--- config.mk ---
export PLATFORM = ihp-sg13g2
export DESIGN_NAME = keypad_scanner_flat
export DESIGN_NICKNAME = d
export VERILOG_FILES = /design/src/rtl/keypad_scanner_if.sv /design/src/rtl/keypad_scanner.sv /design/src/flat_wrapper.sv
export SDC_FILE = /design/constraint.sdc
export NUM_CORES = 1
export LEC_CHECK = 0
export BUFFER_PORTS_ARGS = -buffer_cell sg13g2_buf_4
export CORE_MARGIN = 24
export CORE_UTILIZATION = 61
export CTS_CLUSTER_DIAMETER = 100
export DETAILED_ROUTE_END_ITERATION = 7
export PLACE_DENSITY = 0.83
export SLEW_MARGIN = 20
export SYNTH_ARGS = -nofsm -noshare
export SYNTH_HDL_FRONTEND = slang
export SYNTH_SLANG_ARGS = --single-unit
--- constraint.sdc ---
create_clock -name clk -period 3 [get_ports clk]
set_input_delay 0.15 -clock clk [delete_from_list [all_inputs] [get_ports clk]]
set_output_delay 0.15 -clock clk [all_outputs]
set_load 0.005 [all_outputs]
--- src/rtl/keypad_scanner_if.sv ---
// rtl/keypad_scanner_if.sv - keypad matrix lines and key-code outputs of keypad_scanner
interface keypad_scanner_if;
  logic [3:0] rows;
  logic [3:0] cols;
  logic [7:0] key_out;
  logic       key_valid;
  logic       key_held;

  modport master (input rows, output cols, output key_out, output key_valid, output key_held);
  modport slave  (output rows, input cols, input key_out, input key_valid, input key_held);
endinterface

--- src/rtl/keypad_scanner.sv ---
// rtl/keypad_scanner.sv - 4x4 keypad scanner with debounce; KEYPAD_SCAN_REPEAT_EN adds auto-repeat
// Emits {row one-hot, column one-hot} with a one-cycle key_valid per accepted press.
module keypad_scanner #(
  parameter int SCAN_DIV        = 4,
  parameter int DEBOUNCE_CYCLES = 8,
  parameter int REPEAT_CYCLES   = 32
) (
  input  logic             clk,
  input  logic             reset,
  keypad_scanner_if.master kp
);
  localparam int MAX_SD = (SCAN_DIV > DEBOUNCE_CYCLES) ? SCAN_DIV : DEBOUNCE_CYCLES;
  localparam int MAX_P  = (MAX_SD > REPEAT_CYCLES) ? MAX_SD : REPEAT_CYCLES;
  localparam int CW     = $clog2(MAX_P);

  typedef enum logic [1:0] {SCAN, PRESS_DB, HELD, REL_DB} state_t;

  state_t        state, state_nx;
  logic [3:0]    sync1, sync2, rs;
  logic [1:0]    ci;
  logic [3:0]    cols_q;
  logic [CW-1:0] cnt;
  logic [7:0]    cand, key_out_q;
  logic          key_valid_q, key_held_q;
  logic          rs_onehot, row_on, row_eq, dwell_end, deb_end;
  logic          ci_adv, cand_load, accept, rep_fire;

  assign rs        = ~sync2;
  assign rs_onehot = (rs != 4'd0) && ((rs & (rs - 4'd1)) == 4'd0);
  assign row_on    = |(rs & cand[7:4]);
  assign row_eq    = (rs == cand[7:4]);
  assign dwell_end = (cnt == CW'(SCAN_DIV - 1));
  assign deb_end   = (cnt == CW'(DEBOUNCE_CYCLES - 1));

  always_ff @(posedge clk or negedge reset) begin
    if (!reset) state <= SCAN;
    else        state <= state_nx;
  end

  always_comb begin
    state_nx = state;
    case (state)
      SCAN:     if (dwell_end && rs_onehot) state_nx = PRESS_DB;
      PRESS_DB: if (!row_eq) state_nx = SCAN;
                else if (deb_end) state_nx = HELD;
      HELD:     if (!row_on) state_nx = REL_DB;
      REL_DB:   if (row_on) state_nx = HELD;
                else if (deb_end) state_nx = SCAN;
      default:  state_nx = SCAN;
    endcase
  end

  always_comb begin
    ci_adv    = 1'b0;
    cand_load = 1'b0;
    accept    = 1'b0;
    case (state)
      SCAN: if (dwell_end) begin
        if (rs_onehot) cand_load = 1'b1;
        else           ci_adv    = 1'b1;
      end
      PRESS_DB: if (!row_eq) ci_adv = 1'b1;
                else if (deb_end) accept = 1'b1;
      REL_DB:   if (!row_on && deb_end) ci_adv = 1'b1;
      default: ;
    endcase
  end

`ifdef KEYPAD_SCAN_REPEAT_EN
  logic [CW-1:0] rep_cnt;
  assign rep_fire = (state == HELD) && row_on && (rep_cnt == CW'(REPEAT_CYCLES - 1));

  // Held at zero outside HELD, so both HELD entry and a REL_DB bounce restart the period.
  always_ff @(posedge clk or negedge reset) begin
    if (!reset)                                        rep_cnt <= '0;
    else if (state != HELD || state_nx != HELD || rep_fire) rep_cnt <= '0;
    else                                               rep_cnt <= rep_cnt + CW'(1);
  end
`else
  assign rep_fire = 1'b0;
`endif

  always_ff @(posedge clk or negedge reset) begin
    if (!reset) begin
      sync1       <= 4'hF;
      sync2       <= 4'hF;
      ci          <= 2'd0;
      cols_q      <= 4'b1110;
      cnt         <= '0;
      cand        <= 8'h00;
      key_out_q   <= 8'h00;
      key_valid_q <= 1'b0;
      key_held_q  <= 1'b0;
    end else begin
      sync1 <= kp.rows;
      sync2 <= sync1;
      if (ci_adv) begin
        ci     <= ci + 2'd1;
        cols_q <= ~(4'b0001 << (ci + 2'd1));
      end
      // Every state entry and every dwell wrap restarts the shared counter.
      if (state_nx != state || (state == SCAN && dwell_end)) cnt <= '0;
      else if (state != HELD)                                cnt <= cnt + CW'(1);
      if (cand_load) cand <= {rs, 4'b0001 << ci};
      if (accept)    key_out_q <= cand;
      key_valid_q <= accept | rep_fire;
      key_held_q  <= (state_nx == HELD) || (state_nx == REL_DB);
    end
  end

  assign kp.cols      = cols_q;
  assign kp.key_out   = key_out_q;
  assign kp.key_valid = key_valid_q;
  assign kp.key_held  = key_held_q;
endmodule

--- src/flat_wrapper.sv ---
// flat-port wrapper written by rule: the top's interface ports become plain ports
module keypad_scanner_flat 
#(
  parameter int SCAN_DIV        = 4,
  parameter int DEBOUNCE_CYCLES = 8,
  parameter int REPEAT_CYCLES   = 32
)
  (clk, reset, kp_rows, kp_cols, kp_key_out, kp_key_valid, kp_key_held);
  keypad_scanner_if kp_i ();
  input  logic clk;
  input  logic reset;
  input wire logic [$bits(kp_i.rows)-1:0] kp_rows;
  output wire logic [$bits(kp_i.cols)-1:0] kp_cols;
  output wire logic [$bits(kp_i.key_out)-1:0] kp_key_out;
  output wire logic [$bits(kp_i.key_valid)-1:0] kp_key_valid;
  output wire logic [$bits(kp_i.key_held)-1:0] kp_key_held;
  assign kp_i.rows = kp_rows;
  assign kp_cols = kp_i.cols;
  assign kp_key_out = kp_i.key_out;
  assign kp_key_valid = kp_i.key_valid;
  assign kp_key_held = kp_i.key_held;
  keypad_scanner #(.SCAN_DIV(SCAN_DIV), .DEBOUNCE_CYCLES(DEBOUNCE_CYCLES), .REPEAT_CYCLES(REPEAT_CYCLES)) u_core (.clk(clk), .reset(reset), .kp(kp_i));
endmodule
==> results of run 1 <==
==> critical path, stage by stage, from the launching register on <==
cell and delay [ns]:
dfrbpq_1 0.25, nand3_1 0.18, nor3_2 0.16, nand2_1 0.10, nor2_1 0.14, buf_1 0.21
mux2_1 0.21
==> through the flow <==
stage,cell area (um^2),setup slack (ns),total power [uW],util [%]
after floorplan,3006,1.926,1129,-
after global placement,3324,1.754,1213,73.81
after detailed placement,3324,1.670,1229,73.81
after CTS,3466,1.646,1447,76.95
after global routing,3466,1.509,1511,76.95
final,3466,1.643,1439,76.95
==> area by class of cell <==
cell class	count	area [um^2]	share of cell area, %
flip-flops and latches	38	1862	53.72
inverters	11	59.88	1.728
repair buffers	27	333.9	9.634
clock buffers	9	130.6	3.770
multi-input cells	89	1069	30.84
clock inverters	2	10.89	0.3141
==> flip-flops by register name (all words and copies together) (netlist names) <==
signal,flops
u_core.kp.key_held,1
u_core.sync2,4
u_core.state,1
u_core.cand,8
u_core.sync1,4
u_core.kp.cols,4
u_core.ci,2
u_core.kp.key_out,8
u_core.kp.key_valid,1
u_core.cnt,5
==> final timing paths <==
check                      slack (ns)                    to            start
max                              1.64  u_core.kp.key_out[2]    u_core.cnt[0]
min                              0.05       u_core.sync1[0]       kp_rows[0]
max reg2reg                      1.64  u_core.kp.key_out[2]    u_core.cnt[0]
min reg2reg                      0.20       u_core.sync2[3]  u_core.sync1[3]
max in group asynchronous        2.37         u_core.cnt[1]            reset
min in group asynchronous        0.12  u_core.kp.key_out[2]            reset
==> logic make-up after synthesis <==
group / share of synthesized area, %
AND/OR/NAND/NOR: 12.01
buffers and inverters: 2.535
flip-flops: 61.92
XOR/XNOR: 5.311
AO/OA/AOI/OAI: 6.752
multiplexers: 11.47
==> Yosys cell counts, drive strengths merged <==
cell    number  area [um^2]
nor4         1        21.77
a21oi        9        92.53
or2          3        27.22
or3          1        12.70
nor3         2        25.40
mux2        19        344.7
nand4        3        32.66
and3         1        12.70
dfrbpq      38         1862
xor2         1        14.52
and4         1        14.52
nand2        6        47.17
xnor2       10        145.2
and2         3        27.22
nor2        13        94.35
inv         11        59.88
nor2b        3        27.22
a22oi        6        65.09
nand3        2        18.14
buf          2        16.33
o21ai        5        45.36
==> report_power, final <==
group | internal [uW] | switching [uW]
Sequential | 864 | 77.2
Clock | 112 | 104
Combinational | 151 | 131
==> layer usage <==
layer	vias to the layer above	global-route usage [%]	part of all wire (%)
Metal1	583	-	-
Metal3	18	7.450	46
Metal2	469	11.09	52
Metal5	-	0	0
Metal4	0	0	1.7
==> reports/summary.txt, run 1 <==
clk slew on worst S/H paths - 0.04 ns
post-placement cell count - 165
Hold Buf Count CTS - 0
first-pass GRT wire length - 6904 um
Power Density - 415.2 mW/mm^2
most common cell after layout, fill and taps aside - dfrbpq_1
CP Capture Type - flop
CP max FO - 7
# setup viols final - 0
unrepaired setup endpoints after global routing - false
initial core utilization - 66.76%
clock skew - 0.009191 ns
Max transition margin - 90.40%
yosys warns - 1
Static Leak - 0.09170 uW
core area - 0.004503 mm^2
DR vias - 1070
Antenna Nets Post-Route - 0
antenna cells - 0
maximum vdd drop - 0.002779 V
post-synthesis sequential area ratio - 61.92%
Die H - 118.2 um
share of cells above drive strength 1 - 18.75%
Clk Latency, worst-skew pair - 0.22 ns
Ports - 20
# DRC - 0
fin crit share - 45.25%
gr usage total - 4.533%
Root Driver - buf_4
Min-Delay Path Class - input port to flop
area of the die - 0.01397 mm^2
syn_area_per_cell - 21.47 um^2
worst-case reg-to-reg path depth - 6
Max Slew Vio Count - 0
Detailed Route Iter0 Violations - 61
flops & latches, synth - 38
Worst setup SP type - flop
final worst path period need - 1.357 ns
Metal4 Wirelength - 71 um
CTS Buffer Depth - 2
fill count - 170
routability cong. - 0.5017
width of the die - 118.2 um
initial antenna violation count - 0
HPWL after DPL - 3276 um
status - completed
CTS tree - done
CTS sink count - 38
fmax - 736.7 MHz
cts repair resizes - 0
mapped cell area - 0.003006 mm^2
Synth Instances - 140
# rows - 17
commonest non-fill, non-tap cells in the layout - dfrbpq_1 (38), buf_4 (28), mux2_1 (19), inv_1 (13), nor2_1 (13)
routed len/inst - 23.74 um
Final #Nets - 182
Final Hold Vio Count - 0
cts bufs inserted - 9
MaxCap Viol Count - 0
CP required - 3.09 ns
largest net degree at the start of global routing - 9
wl on Metal2 - 2169 um
max-fanout violation count - 0
worst path arrival time - 1.45 ns
CP Class - flop to flop
setup TNS - 0 ns
routed vias/inst - 6.080
post-CTS setup buffer count - 0
Tap Cells - 0
WL Metal3 - 1938 um
remaining global-route overflow - 0
Synth cell types - 25
synth-to-layout area growth - 15.27%
port bufs - 19
CTS H-tree lvls - 3
TritonRoute pass-1 iters - 4
Finished Layout Cells - 176
drt total wl - 4179 um
Worst Hold Path Cells - 2
hold slack - 0.05420 ns
Slew @ Worst Pin - 0.2407 ns
vias in the first global route - 1081
syn_nets - 146
Note: power is estimated with default switching activity, not from simulation.
==> run 2, diff against run 1 <==
Settings changed: CORE_ASPECT_RATIO set to 0.75, CORE_UTILIZATION 61 to 56, PLACE_DENSITY 0.83 to 0.77.
Clock period 3 ns to 1.38 ns, I/O delays scaled along.
==> run 2 against run 1 <==
Against the previous run: worst hold slack improved by 0.0033 ns; setup slack got worse by 1.5 ns; die area up 5.8%; highest routed layer unchanged; critical path depth did not move; register-to-register slack worse by 1.5 ns; wire length increased by 5.2%; sequential share of layout area down 1.8 points; cell area rose by 3.5%; critical endpoint is now u_core.kp.cols[3]; via count increased by 3.3%; maximum frequency rose by 8.8%.
==> reports/summary.txt, run 2 (same netlist as run 1, synthesis figures left out) <==
clk slew on worst S/H paths - 0.04 ns (about the same)
unrepaired setup endpoints after global routing - false
combinational share of power - 20.0% (+0.4 points)
Root Driver - buf_4
Antenna Nets Post-Route - 0 (unchanged)
beginning of the critical path - u_core.sync2[2]
setup TNS - 0 ns (unchanged)
post-CTS setup buffer count - 0 (unchanged)
routed vias/inst - 5.973 (-1.8%)
post-route setup slack - 0.1326 ns (-1.510 ns)
share of cells above drive strength 1 - 19.46% (+0.71 points)
Worst R2R Setup Slack - 0.13 ns (-1.51 ns)
final worst path period need - 1.247 ns (-0.1101 ns)
clock skew - 0.002978 ns (-0.006213 ns)
CP max stage delay - 0.20 ns (-0.05 ns)
CP Capture Type - flop
most frequent cell on the critical path - a22oi_1
most common cell after layout, fill and taps aside - dfrbpq_1
CP Class - flop to flop
fmax - 801.7 MHz (+8.8%)
largest net degree at the start of global routing - 9 (unchanged)
Power Density - 877.0 mW/mm^2 (+110%)
fin crit share - 90.39% (+45 points)
worst setup path end - u_core.kp.cols[3]
# DRC - 0 (unchanged)
first-pass GRT wire length - 7365 um (+6.7%)
CTS H-tree lvls - 3 (unchanged)
pre-CTS WS - 0.1355 ns (-1.534 ns)
routability cong. - 0.4942 (-1.5%)
worst-case reg-to-reg path depth - 6 (unchanged)
# setup viols final - 0 (unchanged)
r2r endpoint - u_core.kp.cols[3]
initial core utilization - 58.84% (-7.9 points)
Tap Cells - 0 (unchanged)
status - completed
Final #Nets - 191 (+4.9%)
commonest non-fill, non-tap cells in the layout - dfrbpq_1 (38), buf_4 (28), mux2_1 (19), inv_1 (13), nor2_1 (13)
wl on Metal2 - 2252 um (+3.8%)
WL Metal3 - 2058 um (+6.2%)
CTS tree - done
initial antenna violation count - 0 (unchanged)
vias in the first global route - 1201 (+11%)
Final Hold Vio Count - 0 (unchanged)
Metal4 Wirelength - 84 um (+18%)
antenna cells - 0 (unchanged)
CTS sink count - 38 (unchanged)
worst-path cell chain - buf_1 -> a22oi_1 -> and3_1 -> a22oi_1 -> nand2_2 -> mux2_1
MaxCap Viol Count - 0 (unchanged)
sequential share of power - 64.8% (-0.6 points)
Ports - 20 (unchanged)
TritonRoute pass-1 iters - 4 (unchanged)
HPWL after DPL - 3418 um (+4.4%)
Static Leak - 0.1192 uW (+30%)
maximum vdd drop - 0.007546 V (+170%)
Min-Delay Path Class - input port to asynchronous set/reset pin
Overall Power - 3146 uW (+120%)
gr usage total - 4.580% (+0.047 points)
CP required - 1.49 ns (-1.60 ns)
drt total wl - 4395 um (+5.2%)
max-fanout violation count - 0 (unchanged)
cts bufs inserted - 9 (unchanged)
CP max FO - 5 (-2)
width of the die - 132.6 um (+12%)
routed len/inst - 23.76 um (about the same)
synth-to-layout area growth - 19.31%
Finished Layout Cells - 185 (+5.1%)
Internal - 2458 uW (+120%)
Net Sw Frac - 21.88% (+0.17 points)
port bufs - 19 (unchanged)
hold slack - 0.05749 ns (+0.003296 ns)
Detailed Route Iter0 Violations - 133 (+120%)
remaining global-route overflow - 0 (unchanged)
area of the die - 0.01478 mm^2 (+5.8%)
core area - 0.005109 mm^2 (+13%)
Slew @ Worst Pin - 0.2576 ns (+0.01690 ns)
post-placement cell count - 170 (+3.0%)
CTS Buffer Depth - 2 (unchanged)
worst path arrival time - 1.36 ns (-0.09 ns)
DR vias - 1105 (+3.3%)
Die H - 111.5 um (-5.7%)
# rows - 16 (-1)
Net Switching - 688.2 uW (+120%)
Max transition margin - 89.73% (-0.67 points)
Max stage delay cell, worst path - a22oi_1
clock group share of total power - 15.2% (+0.2 points)
RR Startpoint - u_core.sync2[2]
Max Slew Vio Count - 0 (unchanged)
Worst setup SP type - flop
Clk Latency, worst-skew pair - 0.22 ns (about the same)
==> run 2: worst min path at each step <==
stage | startpoint | to | slack [ns]
4_1_cts | reset | u_core.kp.key_valid | 0.05
2_1_floorplan | kp_rows[0] | u_core.sync1[0] | 0.12
5_1_grt | reset | u_core.kp.key_out[4] | 0.05
6_report | reset | u_core.cand[7] | 0.06
3_3_place_gp | u_core.sync1[1] | u_core.sync2[1] | 0.19
3_5_place_dp | u_core.sync1[3] | u_core.sync2[3] | 0.18
==> run 2: timing repair <==
item | CTS | global route
setup endpoints to repair | 0 | 0
hold endpoints to repair | 4 | 0
gates resized for setup | 0 | 0
hold buffers | 4 | 0
==> run 2: per-stage QoR <==
stage	area, um^2	util, %
detailed placement	3380	66.16
global route	3587	70.21
floorplan	3006	-
global placement	3380	66.16
finish	3587	70.21
CTS	3587	70.21
==> run 2: power groups by stage <==
stage               combinational [uW]  clock (uW)  sequential [uW]
finish                             629         478             2040
global route                       705         535             2080
CTS                                632         491             2050
detailed placement                 618           0             2060
global placement                   600           0             2050
floorplan                          442           0             2010
==> run 2: critical path: cells and delay by family, from the launching register on <==
kind / cells / cell delay [ns]
compound gates: 2 / 0.37
simple gates: 2 / 0.28
flops: 1 / 0.18
mux: 1 / 0.18
buf+inv: 1 / 0.12
==> run 2: area by class of cell <==
type / instances / area, um^2
flip-flops and latches: 38 / 1862
clock inverters: 2 / 10.89
inverters: 11 / 59.88
multi-input cells: 89 / 1069
clock buffers: 9 / 130.6
fillers: 232 / 1522
repair buffers: 36 / 455.4
==> run 2: metal layers <==
layer   vias to the layer above  share of wire, %  global-route usage, %
Metal1                      601                 -                      -
Metal2                      490                51                  10.72
Metal3                       14                47                  7.915
Metal4                        0               1.9                      0
Metal5                        -                 0                      0
==> run 3, diff against run 2 <==
Settings changed: ABC_CLOCK_PERIOD_IN_PS set to 1380, PLACE_DENSITY 0.77 to 0.8, RECOVER_POWER set to 25.
==> run 3 against run 2 <==
Against the previous run: via count is 0.18% higher; clock skew hardly changed; setup slack worse by 0.028 ns; sequential power hardly changed; clock-buffer cell count stayed put; cell area is 1.5% lower; cell count is 2.2% lower; non-clock buffer count is 4 lower; global-route usage is 0.075 points higher; critical endpoint is now u_core.kp.key_out[3]; register-to-register slack worse by 0.03 ns; critical path depth stayed put; clock power hardly changed.
==> reports/summary.txt, run 3 (same netlist as run 1, synthesis figures left out) <==
Max transition margin - 90.40% (+0.67 points)
first-pass GRT wire length - 7531 um (+2.3%)
Detailed Route Iter0 Violations - 109 (-18%)
Clk Latency, worst-skew pair - 0.22 ns (about the same)
cts repair resizes - 0 (unchanged)
vias in the first global route - 1149 (-4.3%)
Max Slew Vio Count - 0 (unchanged)
Metal4 Wirelength - 167 um (+99%)
fin crit share - 92.44% (+2.0 points)
CP Capture Type - flop
synth-to-layout area growth - 17.56%
setup TNS - 0 ns (unchanged)
final core utilization - 69.18% (-1.0 points)
Final #Nets - 187 (-2.1%)
CP max FO - 8 (+3)
Power Density - 892.9 mW/mm^2 (+1.8%)
Slew @ Worst Pin - 0.2408 ns (-0.01684 ns)
fmax - 783.9 MHz (-2.2%)
area of the die - 0.01478 mm^2 (unchanged)
Root Driver - buf_4
wl on Metal2 - 2487 um (+10%)
CTS H-tree lvls - 3 (unchanged)
# setup viols final - 0 (unchanged)
CTS Buffer Depth - 2 (unchanged)
antenna cells - 0 (unchanged)
fill count - 225 (-3.0%)
Final Hold Vio Count - 0 (unchanged)
Static Leak - 0.1222 uW (+2.5%)
commonest non-fill, non-tap cells in the layout - dfrbpq_1 (38), buf_4 (27), mux2_1 (19), inv_1 (13), nor2_1 (13)
DR vias - 1107 (+0.18%)
CTS sink count - 38 (unchanged)
largest net degree at the start of global routing - 9 (unchanged)
CTS tree - done
CP required - 1.48 ns (about the same)
maximum vdd drop - 0.005186 V (-31%)
Die H - 111.5 um (unchanged)
clock skew - 0.002833 ns (-0.0001447 ns)
initial core utilization - 58.84% (unchanged)
# rows - 16 (unchanged)
remaining global-route overflow - 0 (unchanged)
drt total wl - 4609 um (+4.9%)
unrepaired setup endpoints after global routing - false
Register Area - 0.001862 mm^2 (unchanged)
WL Metal3 - 1954 um (-5.1%)
routability cong. - 0.4904 (-0.77%)
MaxCap Viol Count - 0 (unchanged)
port bufs - 19 (unchanged)
worst path arrival time - 1.37 ns (about the same)
routed vias/inst - 6.116 (+2.4%)
Overall Power - 3156 uW (+0.31%)
core area - 0.005109 mm^2 (unchanged)
CP Class - flop to flop
initial antenna violation count - 0 (unchanged)
most common cell after layout, fill and taps aside - dfrbpq_1
width of the die - 132.6 um (unchanged)
HPWL after DPL - 3536 um (+3.5%)
cts bufs inserted - 9 (unchanged)
clk slew on worst S/H paths - 0.04 ns (about the same)
multi-input logic area - 0.001069 mm^2 (unchanged)
# DRC - 0 (unchanged)
Antenna Nets Post-Route - 0 (unchanged)
Worst setup SP type - flop
Ports - 20 (unchanged)
TritonRoute pass-1 iters - 4 (unchanged)
Tap Cells - 0 (unchanged)
Min-Delay Path Class - input port to asynchronous set/reset pin
status - completed
share of cells above drive strength 1 - 18.78% (-0.67 points)
routed len/inst - 25.46 um (+7.2%)
max-fanout violation count - 0 (unchanged)
final worst path period need - 1.276 ns (+0.02829 ns)
gr usage total - 4.655% (+0.075 points)
## run 3: final cells by class
class	instances	area share (%)
inverter	11	1.694
multi-input combinational	89	30.24
clock inverter	2	0.3080
sequential	38	52.67
timing repair buffer	32	11.40
clock buffer	9	3.696
## run 3: per-stage QoR
step / worst slack, ns / cell area (um^2) / std cells / hold WS [ns]
final: 0.1044 / 3534 / 181 / 0.1657
after global routing: 0.005040 / 3534 / 181 / 0.1700
after CTS: 0.09480 / 3534 / 180 / 0.05782
after detailed placement: 0.1211 / 3328 / 165 / 0.1860
after global placement: 0.1672 / 3328 / 165 / 0.1845
after floorplan: 0.3064 / 3006 / 140 / 0.1198
## run 3: where the power goes
group	internal, uW	total (uW)	switching (uW)
combinational	333	620	287
clock	243	477	234
sequential	1880	2060	181
total	2450	3160	701
## run 3: final timing paths
kind                                  from                   end  slack, ns  cells past startpoint
max reg2reg                  u_core.cnt[0]  u_core.kp.key_out[3]       0.10                      6
max in group asynchronous            reset          u_core.ci[1]       0.77                      3
min reg2reg                u_core.sync1[0]       u_core.sync2[0]       0.19                      0
min in group clk           u_core.sync1[0]       u_core.sync2[0]       0.19                      0
min                                  reset       u_core.sync2[1]       0.17                      1
max                          u_core.cnt[0]  u_core.kp.key_out[3]       0.10                      6
## run 3: timing repair
action                                  4_1_cts  5_1_grt
hold buffers                                  4        0
setup buffers                                 0        1
hold endpoints to repair                      4        0
endpoints found under the setup margin        0        7
## run 3: worst max-delay path, stage by stage (launching register included)
cell	delay, ns
dfrbpq_1	0.27
nand3_1	0.18
nor3_2	0.16
nand2_1	0.10
nor2_1	0.11
buf_2	0.16
mux2_1	0.18
## run 3: per-layer routing
| metal | part of all wire, % | GRT usage [%] |
|---|---|---|
| Metal2 | 54 | 12.04 |
| Metal5 | 0 | 0 |
| Metal3 | 42 | 7.174 |
| Metal4 | 3.6 | 0 |
